File: src/rtl/degamma_pkg.sv
// Shared types and sizing for the degamma LUT configuration controller.
// Default widths match the 8-bit in / 12-bit out LUT datapath.
package degamma_pkg;

    localparam int DG_IN_DW  = 8;
    localparam int DG_OUT_DW = 12;
    localparam int LUT_DEPTH = 1 << DG_IN_DW;

    typedef logic [DG_OUT_DW-1:0] entry_t;

    typedef enum logic {
        IDLE = 1'b0,
        COPY = 1'b1
    } state_t;

endpackage

File: src/rtl/level_to_pulse.sv
// Rising-edge detector: one-cycle pulse when level goes 0 -> 1.
// Registered previous level resets low.
module level_to_pulse (
    input  logic clk,
    input  logic rstn,
    input  logic level_in,
    output logic pulse_out
);

    logic level_q;
    logic level_d;

    always_comb level_d = level_in;

    always_ff @(posedge clk or negedge rstn) begin
        if (!rstn) level_q <= 1'b0;
        else       level_q <= level_d;
    end

    assign pulse_out = level_in & ~level_q;

endmodule

File: src/rtl/degamma_lut_ctrl.sv
// Frame-synchronous degamma LUT bank controller: host writes the back bank,
// commit swaps banks at vsync, then front is copied into back.
module degamma_lut_ctrl
    import degamma_pkg::*;
#(
    parameter int IN_DW  = DG_IN_DW,
    parameter int OUT_DW = DG_OUT_DW
) (
    input  logic              clk,
    input  logic              rstn,
    input  logic              vsync_in,
    input  logic              reg_degamma_en,
    input  logic              cfg_wr,
    input  logic [IN_DW-1:0]  cfg_addr,
    input  logic [OUT_DW-1:0] cfg_wdata,
    input  logic              cfg_commit,
    output logic              cfg_ready,
    output logic              commit_pending,
    output logic              swap_done,
    output logic              degamma_en_active,
    output logic              bank_sel,
    output logic              lut_we,
    output logic              lut_wbank,
    output logic [IN_DW-1:0]  lut_waddr,
    output logic [OUT_DW-1:0] lut_wdata,
    output logic              lut_rd_en,
    output logic              lut_rbank,
    output logic [IN_DW-1:0]  lut_raddr,
    input  logic [OUT_DW-1:0] lut_rdata
);

    localparam int DEPTH = 1 << IN_DW;
    localparam logic [IN_DW:0] LAST_RD = (IN_DW+1)'(DEPTH - 1);

    state_t            state_q, state_d;
    logic [IN_DW:0]    cnt_q, cnt_d;
    logic              bank_q, bank_d;
    logic              pend_q, pend_d;
    logic              rdy_q, rdy_d;
    logic              done_q, done_d;
    logic              en_q, en_d;
    logic              rd_q, rd_d;
    logic              we_q, we_d;
    logic              cp_q, cp_d;
    logic [IN_DW-1:0]  waddr_q, waddr_d;
    logic [OUT_DW-1:0] wdata_q, wdata_d;
    logic              vsync_rise;
    logic              host_wr;

    level_to_pulse u_vsync_edge (
        .clk       (clk),
        .rstn      (rstn),
        .level_in  (vsync_in),
        .pulse_out (vsync_rise)
    );

    always_comb begin
        state_d = state_q;
        cnt_d   = cnt_q;
        bank_d  = bank_q;
        pend_d  = pend_q;
        done_d  = 1'b0;
        rd_d    = 1'b0;
        en_d    = vsync_rise ? reg_degamma_en : en_q;
        host_wr = cfg_wr & rdy_q;
        // Copy write-back trails its read by one cycle
        we_d    = host_wr | rd_q;
        cp_d    = rd_q;
        waddr_d = waddr_q;
        wdata_d = wdata_q;
        if (rd_q) begin
            waddr_d = cnt_q[IN_DW-1:0];
        end else if (host_wr) begin
            waddr_d = cfg_addr;
            wdata_d = cfg_wdata;
        end
        unique case (state_q)
            IDLE: begin
                if (vsync_rise & pend_q) begin
                    state_d = COPY;
                    bank_d  = ~bank_q;
                    pend_d  = 1'b0;
                    cnt_d   = '0;
                    rd_d    = 1'b1;
                end else if (cfg_commit & rdy_q) begin
                    pend_d = 1'b1;
                end
            end
            COPY: begin
                cnt_d = cnt_q + 1'b1;
                rd_d  = cnt_q < LAST_RD;
                // MSB set: last write-back is in flight this cycle
                if (cnt_q[IN_DW]) begin
                    state_d = IDLE;
                    cnt_d   = '0;
                    done_d  = 1'b1;
                end
            end
            default: state_d = IDLE;
        endcase
        rdy_d = (state_d == IDLE) & ~pend_d;
    end

    always_ff @(posedge clk or negedge rstn) begin
        if (!rstn) begin
            state_q <= IDLE;
            cnt_q   <= '0;
            bank_q  <= 1'b0;
            pend_q  <= 1'b0;
            rdy_q   <= 1'b1;
            done_q  <= 1'b0;
            en_q    <= 1'b0;
            rd_q    <= 1'b0;
            we_q    <= 1'b0;
            cp_q    <= 1'b0;
            waddr_q <= '0;
            wdata_q <= '0;
        end else begin
            state_q <= state_d;
            cnt_q   <= cnt_d;
            bank_q  <= bank_d;
            pend_q  <= pend_d;
            rdy_q   <= rdy_d;
            done_q  <= done_d;
            en_q    <= en_d;
            rd_q    <= rd_d;
            we_q    <= we_d;
            cp_q    <= cp_d;
            waddr_q <= waddr_d;
            wdata_q <= wdata_d;
        end
    end

    assign cfg_ready         = rdy_q;
    assign commit_pending    = pend_q;
    assign swap_done         = done_q;
    assign degamma_en_active = en_q;
    assign bank_sel          = bank_q;
    assign lut_we            = we_q;
    assign lut_wbank         = ~bank_q;
    assign lut_waddr         = waddr_q;
    assign lut_wdata         = cp_q ? lut_rdata : wdata_q;
    assign lut_rd_en         = rd_q;
    assign lut_rbank         = bank_q;
    assign lut_raddr         = cnt_q[IN_DW-1:0];

endmodule

File: config.mk
export PLATFORM = ihp-sg13g2
export DESIGN_NAME = degamma_lut_ctrl
export DESIGN_NICKNAME = d
export VERILOG_FILES = /design/src/rtl/degamma_pkg.sv /design/src/rtl/level_to_pulse.sv /design/src/rtl/degamma_lut_ctrl.sv
export SDC_FILE = /design/constraint.sdc
export NUM_CORES = 1
export LEC_CHECK = 0
export BUFFER_PORTS_ARGS = -buffer_cell sg13g2_buf_2
export CAP_MARGIN = 20
export CORE_ASPECT_RATIO = 1.1
export CORE_UTILIZATION = 40
export CTS_CLUSTER_DIAMETER = 120
export CTS_CLUSTER_SIZE = 8
export DETAILED_ROUTE_END_ITERATION = 10
export PLACE_DENSITY = 0.76
export SYNTH_ARGS = -nofsm -noshare
export SYNTH_HDL_FRONTEND = slang
export SYNTH_HIERARCHICAL = 1
export SYNTH_SLANG_ARGS = --single-unit
export TNS_END_PERCENT = 30
File: constraint.sdc
create_clock -name clk -period 0.9 [get_ports clk]
set_input_delay 0.135 -clock clk [delete_from_list [all_inputs] [get_ports clk]]
set_output_delay 0.135 -clock clk [all_outputs]
set_load 0.01 [all_outputs]
==> flow_metrics.env <==
export IMPL_post_dp_cell_area_sq_um=4140
export IMPL_cts_htree_levels=3
export IMPL_drt_first_pass_iters=4
export IMPL_synth_top_cell_area_share_pct=55.0
export IMPL_via_count=1410
export IMPL_grt_pass1_wl_um=10200
export IMPL_clkPwrFrac_pct=13.1
export IMPL_cts_clk_slew_worst_paths_ns=0.04
export IMPL_cts_num_sinks=39
export IMPL_crit_arrival_ns=0.78
export IMPL_placement_io_buffers=74
export IMPL_timing_worst_setup_path_type="flop to output port"
export IMPL_track_usage_pct=5.71
export IMPL_netlist_top_cells_area="dfrbpq_1 (55%), mux2_1 (21%), buf_8 (4.1%), buf_1 (2.1%), a21oi_1 (1.6%)"
export IMPL_worstSetupStartpoint="cp_q"
export IMPL_die_y_extent_um=133
export IMPL_run_status="complete, but fails checks"
export IMPL_reg2regPathDepth=4
export IMPL_grt_pass1_vias=1548
export IMPL_fin_worst_skew_ns=0.00168
export IMPL_yosys_register_bits=39
export IMPL_num_nets_final=293
export IMPL_fanout_violations=0
export IMPL_failed_checks="setup timing"
export IMPL_synth_area_sq_um=3470
export IMPL_fp_dieArea_sq_um=16400
export IMPL_cellPowerDensity_nw_per_um2=1280
export IMPL_cp_slowest_cell="dfrbpq_2"
export IMPL_dp_cells=240
export IMPL_max_stage_delay_ns=0.22
export IMPL_power_sequential_fraction_pct=63.2
export IMPL_post_route_cell_area_sq_um=4320
export IMPL_critPathBufInv=2
export IMPL_postSynthCellCount=161
export IMPL_synth_fp_nets=199
export IMPL_worst_slew_pin_transition_ns=0.220
export IMPL_critPathLaunchType="flop"
export IMPL_cts_path_max_buffers=2
export IMPL_maxClockFrequency_ghz=1.09
export IMPL_synth_warnings=4
export IMPL_clk_root_buffer_cell="buf_4"
export IMPL_insertion_delay_ns=0.22
export IMPL_final_setup_violation_count=8
export IMPL_cp_max_fanout=8
export IMPL_total_leakage_power_uw=0.280
export IMPL_power_combinational_fraction_pct=23.7
export IMPL_endpoint="lut_wdata[5]"
export IMPL_tap_cell_count=0
export IMPL_cts_made_buffers=9
export IMPL_row_count=25
export IMPL_ant_nets=0
export IMPL_most_common_cell_after_layout_fill_and_taps_aside="buf_2"
export IMPL_final_max_slew_viol_count=0
export IMPL_power_switching_uw=1210
export IMPL_launching_point_of_the_worst_reg2reg_path="cfg_ready"
export IMPL_timing_max_slew_rel_slack_pct=91.2
export IMPL_post_route_setup_tns_ns=-0.0768
export IMPL_req_time_crit_path_ns=0.76
export IMPL_initial_utilization_pct=41.6
export IMPL_final_cells=254
export IMPL_grt_overflow=0
export IMPL_fillers=472
export IMPL_detail_route_drc_violations=0
export IMPL_cp_depth=3
export IMPL_synthesis_area_per_instance_sq_um=21.6
export IMPL_worst_r2r_setup_slack_ns=0.04
export IMPL_synth_lib_cells_used_distinct=27
export IMPL_grt_start_max_net_pins=9
export IMPL_postLayoutSetupSlackWorst_ns=-0.0151
export IMPL_worstHoldStart="cfg_wdata[10]"
export IMPL_design_power_total_uw=5550
export IMPL_drive_above_1_share_pct=39.8
export IMPL_floorplan_core_area_sq_um=8350
export IMPL_drv_cap=0
export IMPL_tritoncts="done"
export IMPL_avgViaCountPerCell=5.55
export IMPL_num_antenna_cells=0
export IMPL_routabilityCongestion=0.512
export IMPL_seq_area_frac_synth_pct=55.0
export IMPL_chip_width_um=124
export IMPL_final_min_period_over_clock_period_pct=102
export IMPL_period_minus_slack_ns=0.915
export IMPL_rsz0062_at_grt="true"
export IMPL_critPathTopFamily="flip-flops"
export IMPL_syn_to_final_growth_pct=24.4
export IMPL_worstPathCellList="buf_8, mux2_1, buf_2"
export IMPL_wirelength_um=6570
export IMPL_min_delay_path_class="input port to flop"
export IMPL_design_portCount=75
export IMPL_final_hold_viol_count=0
export IMPL_power_switching_share_pct=21.7
export IMPL_post_drt_wl_per_cell_um=25.8
export IMPL_initial_antenna_violation_count=0
export IMPL_critPathCaptureType="output port"
export IMPL_vdd_drop_max_mv=4.80
export IMPL_timing_rr_end="wdata_q[11]"
export IMPL_dp_final_hpwl_um=5420
export IMPL_layout_cells_most_common_list="buf_2 (80), mux2_1 (41), dfrbpq_1 (36), buf_1 (16)"
export IMPL_cell_taking_the_most_area_after_synthesis="dfrbpq_1"
export IMPL_first_iter_violations=80
export IMPL_finish_utilization_pct=51.8
export IMPL_internal_power_uw=4340
==> area by class of cell <==
type                            count  area (sq um)  share of cell area (%)
Inverter                            8          43.5                    1.01
Clock buffer                        9           131                    3.02
Timing Repair Buffer              100           929                    21.5
Clock inverter                      1          5.44                   0.126
Sequential cell                    39          1920                    44.3
Multi-Input combinational cell     97          1300                    30.0
==> registers in the layout, summed over array words and instances, names as in the netlist <==
name / count
bank_sel: 1
cfg_ready: 1
cnt_q: 9
commit_pending: 1
cp_q: 1
degamma_en_active: 1
lut_rd_en: 1
lut_waddr: 8
lut_we: 1
state_q: 1
swap_done: 1
u_vsync_edge/level_q: 1
wdata_q: 12
==> metal layers <==
layer	routed length [um]	vias up	track usage, %	part of all wire (%)
Metal1	-	769	-	-
Metal2	3790	631	15.2	58
Metal3	2730	10	8.52	42
Metal4	44	0	0	0.67
Metal5	0	-	0	0
==> Yosys cell counts (all sizes together) <==
cell type	count
nor3	2
xnor2	1
nor2	5
dfrbpq	39
and3	1
a21oi	7
nand2b	3
and2	2
inv	8
a21o	4
nor2b	3
or2	1
nand3	6
nand4	4
buf	17
mux2	41
and4	1
nand3b	2
o21ai	6
a22oi	1
nand2	7
==> through the flow <==
stage / setup slack, ns / hold slack, ns
final: -0.0151 / 0.101
after global routing: -0.0699 / 0.0788
after CTS: -0.0471 / 0.0914
after detailed placement: 0.0179 / 0.233
after global placement: 0.0418 / 0.231
after floorplan: 0.0723 / 0.167
==> logic make-up (layout without fill, tap and decap cells) <==
group | Yosys count | count (layout) | synth area share [%]
xor+xnor | 1 | 1 | 0.418
simple gates | 37 | 37 | 10.2
buf+inv | 25 | 118 | 7.68
mux | 41 | 41 | 21.4
flops | 39 | 39 | 55.0
compound gates | 18 | 18 | 5.33
==> power by group through the flow <==
| stage | combinational [uW] | sequential (uW) | clock (uW) |
|---|---|---|---|
| after CTS | 1330 | 3520 | 751 |
| after floorplan | 805 | 3520 | 0 |
| after global placement | 1280 | 3520 | 0 |
| after detailed placement | 1320 | 3530 | 0 |
| after global routing | 1450 | 3580 | 812 |
| final | 1320 | 3510 | 725 |
==> how the worst min path moves through the flow <==
stage,end,slack [ns],cells after the start
after floorplan,u_vsync_edge/level_q,0.17,0
after CTS,wdata_q[10],0.09,2
after global placement,u_vsync_edge/level_q,0.23,1
final,wdata_q[10],0.10,2
after detailed placement,u_vsync_edge/level_q,0.23,1
after global routing,wdata_q[10],0.08,2
==> timing repair <==
| action | in CTS | in global routing |
|---|---|---|
| hold buffers | 1 | 0 |
| gates resized for setup | 1 | 6 |
| hold endpoints to repair | 1 | 0 |
| setup buffers | 1 | 2 |
| setup endpoints to repair | 12 | 25 |
Note: power is estimated with default switching activity, not from simulation.
